$ cat config.mk
export PLATFORM = asap7
export DESIGN_NAME = mux8_rr_arbiter
export DESIGN_NICKNAME = d
export VERILOG_FILES = /design/src/rtl/mux8_rr_arbiter.sv
export SDC_FILE = /design/constraint.sdc
export NUM_CORES = 1
export LEC_CHECK = 0
export BUFFER_PORTS_ARGS = -buffer_cell BUFx2_ASAP7_75t_R
export CAP_MARGIN = 20
export CORE_ASPECT_RATIO = 0.5
export CORE_MARGIN = 0.5
export CORE_UTILIZATION = 50
export CORNER = BC
export DETAILED_ROUTE_END_ITERATION = 8
export PLACE_DENSITY_LB_ADDON = 0.3
export SLEW_MARGIN = 30
export SYNTH_ARGS = -nofsm -noshare
export SYNTH_HDL_FRONTEND = slang
export SYNTH_SLANG_ARGS = --single-unit
export TNS_END_PERCENT = 1
$ cat constraint.sdc
# times in ps, capacitances in fF
create_clock -name Clock -period 240 [get_ports Clock]
set_clock_uncertainty 10 [all_clocks]
set_input_delay 12 -clock Clock [delete_from_list [all_inputs] [get_ports Clock]]
set_output_delay 12 -clock Clock [all_outputs]
set_load 1 [all_outputs]
$ cat src/rtl/mux8_rr_arbiter.sv
// Round-robin owner arbiter for a shared 8-way bus mux, with an idle turnaround between owners.
// Optional forced release after MaxHoldCycles granted cycles: define MUX_ARB_TIMEOUT_EN.
module mux8_rr_arbiter #(
  parameter int TurnaroundCycles = 1,
  parameter int MaxHoldCycles    = 256
) (
  input  logic       Clock,
  input  logic       Reset,
  input  logic [7:0] Req,
  output logic [7:0] Grant,
  output logic [2:0] Sel,
  output logic       Enable,
  output logic       Busy,
  output logic       Timeout
);

  localparam logic [1:0] IDLE = 2'd0;
  localparam logic [1:0] OWN  = 2'd1;
  localparam logic [1:0] GAP  = 2'd2;

  localparam logic [3:0] GapLoad = 4'((TurnaroundCycles > 0) ? TurnaroundCycles - 1 : 0);

  if ((TurnaroundCycles < 0) || (TurnaroundCycles > 15) ||
      (MaxHoldCycles < 1) || (MaxHoldCycles > 65535)) begin : gBadParams
    $error("mux8_rr_arbiter: parameter out of legal range");
  end

  // Returns {found, index}; the lowest priority slot is the previous owner itself.
  function automatic logic [3:0] rrPick(input logic [7:0] req, input logic [2:0] last);
    logic [3:0] res;
    logic [2:0] idx;
    res = 4'b0000;
    for (int i = 8; i >= 1; i--) begin
      idx = last + 3'(i);
      if (req[idx]) begin
        res = {1'b1, idx};
      end
    end
    return res;
  endfunction

  logic [1:0] stateR, stateS;
  logic [7:0] grantR, grantS;
  logic [2:0] selR, selS;
  logic [2:0] lastR, lastS;
  logic       enableR, enableS;
  logic       busyR, busyS;
  logic [3:0] gapR, gapS;
  logic [3:0] pickS;
  logic       dropS;
  logic       releaseS;
  logic       timeoutS;

`ifdef MUX_ARB_TIMEOUT_EN
  localparam logic [15:0] HoldLimit = 16'(MaxHoldCycles - 1);
  logic [15:0] holdR, holdS;
  logic        expiredS;
  logic        timeoutR;
  assign expiredS = (holdR >= HoldLimit);
  assign releaseS = dropS | expiredS;
  assign timeoutS = expiredS & ~dropS;
  assign Timeout  = timeoutR;
`else
  assign releaseS = dropS;
  assign timeoutS = 1'b0;
  assign Timeout  = 1'b0;
`endif

  assign pickS = rrPick(Req, lastR);
  assign dropS = ~Req[selR];

  // Next-state and next-output computation for the IDLE/OWN/GAP sequence.
  always_comb begin
    stateS  = stateR;
    grantS  = grantR;
    selS    = selR;
    lastS   = lastR;
    enableS = enableR;
    busyS   = busyR;
    gapS    = gapR;
`ifdef MUX_ARB_TIMEOUT_EN
    holdS   = holdR;
`endif
    case (stateR)
      IDLE: begin
        if (pickS[3]) begin
          stateS  = OWN;
          grantS  = 8'b0000_0001 << pickS[2:0];
          selS    = pickS[2:0];
          lastS   = pickS[2:0];
          enableS = 1'b1;
          busyS   = 1'b1;
`ifdef MUX_ARB_TIMEOUT_EN
          holdS   = 16'd0;
`endif
        end else begin
          stateS = IDLE;
          busyS  = 1'b0;
        end
      end
      OWN: begin
        if (releaseS) begin
          grantS  = 8'b0000_0000;
          enableS = 1'b0;
          if (TurnaroundCycles == 0) begin
            stateS = IDLE;
            busyS  = 1'b0;
          end else begin
            stateS = GAP;
            gapS   = GapLoad;
            busyS  = 1'b1;
          end
        end else begin
`ifdef MUX_ARB_TIMEOUT_EN
          holdS = holdR + 16'd1;
`endif
          stateS = OWN;
        end
      end
      GAP: begin
        if (gapR == 4'd0) begin
          stateS = IDLE;
          busyS  = 1'b0;
        end else begin
          gapS = gapR - 4'd1;
        end
      end
      default: begin
        stateS  = IDLE;
        grantS  = 8'b0000_0000;
        enableS = 1'b0;
        busyS   = 1'b0;
        gapS    = 4'd0;
      end
    endcase
  end

  // State and output registers; every output leaves the block from a flop.
  always_ff @(posedge Clock or posedge Reset) begin
    if (Reset) begin
      stateR   <= IDLE;
      grantR   <= 8'b0000_0000;
      selR     <= 3'd0;
      lastR    <= 3'd7;
      enableR  <= 1'b0;
      busyR    <= 1'b0;
      gapR     <= 4'd0;
`ifdef MUX_ARB_TIMEOUT_EN
      holdR    <= 16'd0;
      timeoutR <= 1'b0;
`endif
    end else begin
      stateR   <= stateS;
      grantR   <= grantS;
      selR     <= selS;
      lastR    <= lastS;
      enableR  <= enableS;
      busyR    <= busyS;
      gapR     <= gapS;
`ifdef MUX_ARB_TIMEOUT_EN
      holdR    <= holdS;
      timeoutR <= (stateR == OWN) ? timeoutS : 1'b0;
`endif
    end
  end

  assign Grant  = grantR;
  assign Sel    = selR;
  assign Enable = enableR;
  assign Busy   = busyR;

endmodule

==> metrics.txt, run 1 <==
outcome=finished with violations; failing checks=setup timing; Slew Viols, Final=0; Antenna Nets Post-Route=0; Cell Area, Synth=29.3 um2; row count=19; post-synthesis register bit count=22; total CTS buffers=3; Reg clk slew, reported paths=18 ps; final worst slack=-37.4 ps; fmax=3600 MHz; minimum clock period=277 ps; Setup-failing EPs final=17; Main synth FF type=DFFASRHQNx1; gr usage total=0.0973; I/O pins=24; crit-path max cell delay=45 ps; Max FO, Critical Path=31; TritonCTS clock tree=done; H-tree Lvls=1; setup repair after global routing missed its margin=true; core footprint=55.1 um2; Startpoint Class=register; Sink Count=22; sequential fraction of the synthesis area=0.285; Avg Cell Area, Syn=0.127 um2; fraction of layout cells with a size suffix above 1=0.457; Ys Warns=1; global route overflow=0; nets=311; Bufs on Longest Clock Path=2; CP max-delay cell=DFFASRHQNx1; detailed-route DRC error count=0; clock latency on the worst-skew pair=39 ps; HPWL after detailed placement=475 um; final hold vios=0; DRT iter0 DRCs=81; chain of cells forming the critical path=BUFx10 -> NAND2x1 -> OA211x2 -> OR3x1 -> AND4x1 -> OA211x2 -> AOI211x1 -> BUFx3 -> OAI21x1 -> AO32x1; Worst-Margin Slew=146 ps; Root Buffer=BUFx4; routability cong.=0.551; fraction of registers with async set/reset=1.00; normalized max-slew margin=0.544; number of global-route vias before repair=2216; Cells after Synth=231; Routed wire per std cell=1.72 um; via count=2440; DRT Wirelength=582 um; fin crit share=1.16; largest net degree at the start of global routing=32; MaxCap Viol Count=0; Hold Crit Class=input port to asynchronous set/reset pin; die height=6.41 um; synth unique cells=37; Port Buffers=22; die area=75.8 um2; crit path kind=register to register; CP dominant cell by count=OA211x2; total inserted antenna cells=0; DR vias/cell=7.22; Initial Util=0.531; Crit path required time=257 ps; most frequent cells in the layout=BUFx3 (28), INVx1 (27), OA211x2 (25); dpl ws=-39.8 ps; Setup TNS=-507 ps; Area Overhead vs Synth=21.4%; Die Width=11.8 um; first-pass GRT wire length=974 um; drt pass-1 iters=2; worst path arrival time=294 ps; most common cell after layout, fill and taps aside=BUFx3; CP bufs+invs=2; crit-path leading delay family=compound AO/OA/AOI/OAI gates; Fillers=290; CP Capture Type=register
-- path summary, 6_finish.rpt --
check / start / endpoint / slack, ps / cells after the start
worst max-delay path: lastR[1]$_DFFE_PP1P_ / Grant[5]$_DFFE_PP0P_ / -37 / 10
worst min-delay path: Reset / gapR[1]$_DFFE_PP0P_ / 8 / 3
worst max register to register: lastR[1]$_DFFE_PP1P_ / Grant[5]$_DFFE_PP0P_ / -37 / 10
worst min register to register: gapR[3]$_DFFE_PP0P_ / gapR[3]$_DFFE_PP0P_ / 27 / 1
max in group asynchronous: Reset / lastR[1]$_DFFE_PP1P_ / 157 / 3
min in group Clock: gapR[3]$_DFFE_PP0P_ / gapR[3]$_DFFE_PP0P_ / 27 / 1
-- cells in the mapped netlist (6+ instances only) --
cell type,instances,area [um2]
AND2x2,11,0.962
AND3x1,6,0.525
AO21x1,15,1.31
AOI21x1,9,1.05
DFFASRHQNx1,22,8.34
INVx1,27,1.18
NAND2x1,21,1.84
OA211x2,25,2.92
OA21x2,8,0.816
OAI21x1,6,0.700
OR3x1,18,1.57
-- state kept, by name, indices dropped and copies added (netlist names) --
signal / count
stateR: 2
Sel: 3
Enable: 1
gapR: 4
Grant: 8
lastR: 3
Busy: 1
-- cell families after synthesis --
family                    Yosys count  share of synthesized area
AOI/OAI and AO/OA                  85                      0.357
and+or+nand+nor                    76                      0.238
buffers and inverters              40                     0.0846
DFF                                22                      0.285
xor gates and xnor gates            6                     0.0329
other                               2                    0.00299
-- per-layer routing --
layer / up-vias / GRT usage / routed length (um)
M7: - / 0 / 0
M6: 0 / 0 / 0
M5: 0 / 0.0143 / 9
M4: 16 / 0.0139 / 43
M3: 124 / 0.201 / 291
M2: 1350 / 0.244 / 237
M1: 950 / - / -
-- metrics by stage --
step | util | instance area, um2 | hold WS (ps) | instances
after floorplan | - | 30.2 | 19.6 | 252
after global placement | 0.630 | 34.7 | 27.0 | 333
after detailed placement | 0.630 | 34.7 | 27.3 | 333
after CTS | 0.645 | 35.5 | 8.53 | 338
after global routing | 0.645 | 35.5 | 12.2 | 338
final | 0.645 | 35.5 | 7.60 | 338
-- worst min-delay path, stage by stage --
cell and delay, ps:
BUFx2 10, BUFx2 12, INVx1 53
-- what timing repair did --
action	4_1_cts	5_1_grt
endpoints found under the setup margin	17	17
hold endpoints to repair	19	0
setup buffers	0	0
pin swaps	6	2
resized for setup	8	0
hold buffers	1	0
-- cell type report --
cell class                 count  area [um2]  share of cell area
multi-input combinational    167        18.5               0.521
tie                           23        1.01              0.0283
sequential                    22        8.34               0.235
timing repair buffer          55        4.77               0.134
inverter                      29        1.31              0.0369
tap                           38        1.11              0.0312
clock buffer                   4       0.481              0.0135
Power of run 1 is left out: the tool's default activity adds up to more than one toggle a clock period on the data nets, which glitch-free logic cannot reach.
==> run 2, diff against run 1 <==
--- a/config.mk
+++ b/config.mk
@@ -8,7 +8,7 @@
 export BUFFER_PORTS_ARGS = -buffer_cell BUFx2_ASAP7_75t_R
 export CAP_MARGIN = 20
 export CORE_ASPECT_RATIO = 0.5
-export CORE_MARGIN = 0.5
+export CORE_MARGIN = 1.2
 export CORE_UTILIZATION = 50
 export CORNER = BC
 export DETAILED_ROUTE_END_ITERATION = 8
==> run 2 against run 1 <==
Effect of this change: the run still ends with setup timing unresolved; setup slack worse by 2.0 ps; sequential cell count stayed put; worst hold slack worse by 0.79 ps; critical path type unchanged; largest cell class unchanged; highest routed layer unchanged.
==> metrics.txt, run 2 (synthesis gave the netlist of run 1 again) <==
outcome=finished with violations; largest net degree at the start of global routing=25 (-22%); total CTS buffers=3 (unchanged); Root Buffer=BUFx4; R2R setup slack=-39 ps (-2 ps); routability cong.=0.537 (-2.6%); CP Capture Type=register; wl on M2=234 um (-1.3%); worst path arrival time=306 ps (+12 ps); HPWL after detailed placement=499 um (+5.0%); detailed-route DRC error count=0 (unchanged); Routed wire per std cell=1.82 um (+5.8%); failing checks=setup timing; Initial Util=0.531 (unchanged); MaxCap Viol Count=0 (unchanged); die height=7.81 um (+22%); Max FO, Critical Path=6 (-81%); DR vias/cell=7.15 (-0.97%); clock latency on the worst-skew pair=40 ps (about the same); I/O pins=24 (unchanged); row count=19 (unchanged); dpl ws=-35.0 ps (+4.80 ps); GRT busiest layer=M3; via count=2452 (+0.49%); wire length on M3=319 um (+9.6%); setup repair after global routing missed its margin=true; Area Overhead vs Synth=22.5%; minimum clock period=279 ps (+2.04 ps); TritonCTS clock tree=done; r2r endpoint=Grant[6]$_DFFE_PP0P_; drt pass-1 iters=3 (+1); gr usage total=0.0730 (-0.0242); Sink Count=22 (unchanged); final worst slack=-39.5 ps (-2.04 ps); first-pass GRT wire length=994 um (+2.1%); fraction of layout cells with a size suffix above 1=0.469 (+0.0122); Slew Viols, Final=0 (unchanged); nets=316 (+1.6%); M4 Track Usage GR=0.00865 (-0.00526); number of global-route vias before repair=2269 (+2.4%); Bufs on Longest Clock Path=2 (unchanged); Die Width=13.2 um (+12%); R2R cell count=10 (unchanged); Antenna Nets Post-Route=0 (unchanged); die area=103 um2 (+36%); fin crit share=1.16 (+0.00848); Setup-failing EPs final=17 (unchanged); normalized max-slew margin=0.543 (about the same); Crit Reg-Reg Startpoint=lastR[1]$_DFFE_PP1P_; most common cell after layout, fill and taps aside=BUFx3; Crit path required time=266 ps (+10 ps); M4 Routed Length=53 um (+23%); core footprint=55.1 um2 (unchanged); Post-CTS Setup Bufs=0 (unchanged); grt M2 use=0.158 (-0.0855); global route overflow=0 (unchanged); Port Buffers=22 (unchanged); Startpoint Class=register; Hold Crit Class=input port to asynchronous set/reset pin; crit path kind=register to register; max FFs per register=8 (unchanged); most frequent cells in the layout=BUFx3 (31), INVx1 (27), OA211x2 (25); DRT Wirelength=625 um (+7.4%); H-tree Lvls=1 (unchanged); grt M3 use=0.167 (-0.0345); total inserted antenna cells=0 (unchanged); fmax=3580 MHz (-0.73%); final hold vios=0 (unchanged); Reg clk slew, reported paths=19 ps (about the same); Worst-Margin Slew=146 ps (+0.114 ps); DRT iter0 DRCs=48 (-41%)
-- run 2: final cells by class --
class,instances,area [um2]
clock buffer,3,0.306
clock inverter,1,0.0729
fill,294,19.2
inverter,29,1.31
multi-input combinational,167,18.5
sequential,22,8.34
tap,38,1.11
tie,23,1.01
timing repair buffer,60,5.19
-- run 2: worst max-delay path by stage --
stage / slack, ps / cells after the start / endpoint / from
floorplan: -31 / 8 / Grant[6]$_DFFE_PP0P_ / lastR[0]$_DFFE_PP1P_
global placement: -32 / 10 / Grant[7]$_DFFE_PP0P_ / lastR[1]$_DFFE_PP1P_
detailed placement: -35 / 9 / Grant[3]$_DFFE_PP0P_ / lastR[1]$_DFFE_PP1P_
CTS: -37 / 9 / Grant[3]$_DFFE_PP0P_ / lastR[1]$_DFFE_PP1P_
global route: -44 / 10 / Grant[6]$_DFFE_PP0P_ / lastR[1]$_DFFE_PP1P_
finish: -39 / 10 / Grant[6]$_DFFE_PP0P_ / lastR[1]$_DFFE_PP1P_
-- run 2: routing by layer --
metal | part of all wire | vias to the layer above
M6 | 0 | 0
M3 | 0.51 | 137
M4 | 0.085 | 17
M5 | 0.029 | 0
M2 | 0.37 | 1338
M1 | - | 960
M7 | 0 | -
-- run 2: what timing repair did --
item | 4_1_cts | 5_1_grt
endpoints found under the setup margin | 17 | 17
pin swaps | 0 | 9
gates resized for setup | 0 | 7
hold buffers | 1 | 0
cloned | 0 | 2
endpoints found under the hold margin | 19 | 0
-- run 2: worst max-delay path, stage by stage (launching register included) --
cell         delay, ps
DFFASRHQNx1         52
BUFx6f              21
BUFx6f              15
AND2x2              16
AO211x2             18
AO33x2              30
OA211x2             23
OA31x2              20
OA21x2              21
AND2x4              19
AO32x2              27
-- run 2: stage by stage --
stage	std cells	util	area (um2)	TNS, ps	hold slack [ps]
after floorplan	252	-	30.2	-339	19.6
after global placement	336	0.637	35.1	-460	26.7
after detailed placement	336	0.637	35.1	-509	27.5
after CTS	341	0.645	35.5	-530	8.56
after global routing	343	0.651	35.9	-670	10.8
final	343	0.651	35.9	-561	6.80
Power of run 2 is left out for the same reason.
==> run 3, diff against run 2 <==
--- a/config.mk
+++ b/config.mk
@@ -12,7 +12,8 @@
 export CORE_UTILIZATION = 50
 export CORNER = BC
 export DETAILED_ROUTE_END_ITERATION = 8
-export PLACE_DENSITY_LB_ADDON = 0.3
+export PLACE_DENSITY = 0.74
+export REMOVE_ABC_BUFFERS = 1
 export SLEW_MARGIN = 30
 export SYNTH_ARGS = -nofsm -noshare
 export SYNTH_HDL_FRONTEND = slang
==> run 3 against run 2 <==
Effect of this change: the flow still finishes with violations (setup timing); sequential share of layout area is 0.10 points lower; worst hold slack worse by 1.3 ps; global-route usage about the same; routed wire length down 1.8%; critical path depth unchanged; setup slack better by 4.6 ps; utilization grew 0.29 points; largest cell class unchanged.
==> metrics.txt, run 3 (synthesis gave the netlist of run 1 again) <==
outcome=finished with violations; failing checks=setup timing; row count=19 (unchanged); final worst slack=-34.8 ps (+4.60 ps); fin crit share=1.15 (-0.0192); I/O pins=24 (unchanged); Crit Reg-Reg Startpoint=lastR[1]$_DFFE_PP1P_; routability cong.=0.544 (+1.3%); total inserted antenna cells=0 (unchanged); Die Width=13.2 um (unchanged); DRT iter0 DRCs=56 (+17%); chain of cells forming the critical path=BUFx6f -> BUFx6f -> NAND2x2 -> OA211x2 -> OR3x1 -> AND2x2 -> OA211x2 -> AOI211x1 -> OA21x2 -> AO32x2; Startpoint Class=register; Port Buffers=22 (unchanged); Final Core Density=0.654 (+0.00291); most common cell after layout, fill and taps aside=BUFx3; Worst-Margin Slew=52.3 ps (-93.9 ps); H-tree Lvls=1 (unchanged); via count=2469 (+0.69%); detailed-route DRC error count=0 (unchanged); crit path kind=register to register; Crit path required time=257 ps (-9 ps); R2R cell count=10 (unchanged); Setup-failing EPs final=17 (unchanged); dpl ws=-33.6 ps (+1.42 ps); largest net degree at the start of global routing=23 (-8.0%); fmax=3640 MHz (+1.7%); Reg clk slew, reported paths=19 ps (about the same); CP max-delay cell=DFFASRHQNx1; Routed wire per std cell=1.78 um (-2.3%); minimum clock period=275 ps (-4.60 ps); nets=318 (+0.63%); normalized max-slew margin=0.837 (+0.293); MaxCap Viol Count=0 (unchanged); Initial Util=0.531 (unchanged); Hold WS=5.48 ps (-1.32 ps); Post-DP Area=35.1 um2 (unchanged); die area=103 um2 (unchanged); CP bufs+invs=2 (unchanged); DR vias/cell=7.16 (+0.11%); Bufs on Longest Clock Path=2 (unchanged); Slew Viols, Final=0 (unchanged); number of global-route vias before repair=2235 (-1.5%); DRT Wirelength=614 um (-1.8%); final hold vios=0 (unchanged); Root Buffer=BUFx4; drt pass-1 iters=4 (+1); clock latency on the worst-skew pair=40 ps (about the same); Max FO, Critical Path=7 (+1); fraction of layout cells with a size suffix above 1=0.472 (+0.00346); CP Capture Type=register; TritonCTS clock tree=done; crit-path max cell delay=50 ps (-3 ps); Hold Crit Class=input port to asynchronous set/reset pin; die height=7.81 um (unchanged); global route overflow=0 (unchanged); Antenna Nets Post-Route=0 (unchanged); core footprint=55.1 um2 (unchanged); Sink Count=22 (unchanged); r2r endpoint=Grant[3]$_DFFE_PP0P_; first-pass GRT wire length=1010 um (+1.1%); gr usage total=0.0732 (+0.000201); cell area after layout=36.0 um2 (+0.45%); HPWL after detailed placement=498 um (-0.26%); setup repair after global routing missed its margin=true; most frequent cells in the layout=BUFx3 (30), INVx1 (27), BUFx2 (27); Post-CTS Setup Bufs=0 (unchanged); crit-path leading delay family=compound AO/OA/AOI/OAI gates; max FFs per register=8 (unchanged); worst path arrival time=292 ps (-14 ps); total CTS buffers=3 (unchanged); Area Overhead vs Synth=23.0%; R2R setup slack=-35 ps (+5 ps)
[run 3: area by class of cell]
| type | instances | area [um2] |
|---|---|---|
| multi-input cells | 167 | 18.6 |
| well taps | 38 | 1.11 |
| flip-flops and latches | 22 | 8.34 |
| clock buffers | 3 | 0.306 |
| clock inverters | 1 | 0.0729 |
| inverters | 29 | 1.30 |
| repair buffers | 62 | 5.32 |
| tie cells | 23 | 1.01 |
| fillers | 299 | 19.1 |
[run 3: repair_timing]
action,CTS,global route
pin swaps,13,11
gates cloned,3,0
resized for setup,3,2
endpoints found under the setup margin,17,17
hold endpoints to repair,22,0
hold buffers,2,0
[run 3: metrics by stage]
step                std cells  TNS [ps]
floorplan                 241     -1531
CTS                       345      -425
global route              345      -608
finish                    345      -502
detailed placement        336      -484
global placement          336      -421
[run 3: worst register-to-register path, stage delays in order (launching register included)]
cell         delay (ps)
DFFASRHQNx1          50
BUFx6f               20
BUFx6f               17
NAND2x2               6
OA211x2              28
OR3x1                26
AND2x2               21
OA211x2              23
AOI211x1             14
OA21x2               24
AO32x2               23
[run 3: routing by layer]
| layer | wire [um] | global-route usage | up-vias |
|---|---|---|---|
| M7 | 0 | 0 | - |
| M6 | 0 | 0 | 0 |
| M5 | 15 | 0.0109 | 0 |
| M4 | 55 | 0.0150 | 17 |
| M3 | 302 | 0.157 | 133 |
| M2 | 240 | 0.171 | 1355 |
| M1 | - | - | 964 |
[run 3: how the worst max path moves through the flow]
stage | endpoint | depth (start not counted) | slack [ps] | startpoint
final | Grant[3]$_DFFE_PP0P_ | 10 | -35 | lastR[1]$_DFFE_PP1P_
after global routing | Grant[3]$_DFFE_PP0P_ | 10 | -40 | lastR[1]$_DFFE_PP1P_
after CTS | Grant[3]$_DFFE_PP0P_ | 10 | -31 | lastR[1]$_DFFE_PP1P_
after detailed placement | Grant[7]$_DFFE_PP0P_ | 10 | -34 | lastR[1]$_DFFE_PP1P_
after global placement | Grant[2]$_DFFE_PP0P_ | 10 | -29 | lastR[1]$_DFFE_PP1P_
after floorplan | Grant[2]$_DFFE_PP0P_ | 8 | -105 | lastR[1]$_DFFE_PP1P_
Power of run 3 is left out for the same reason.
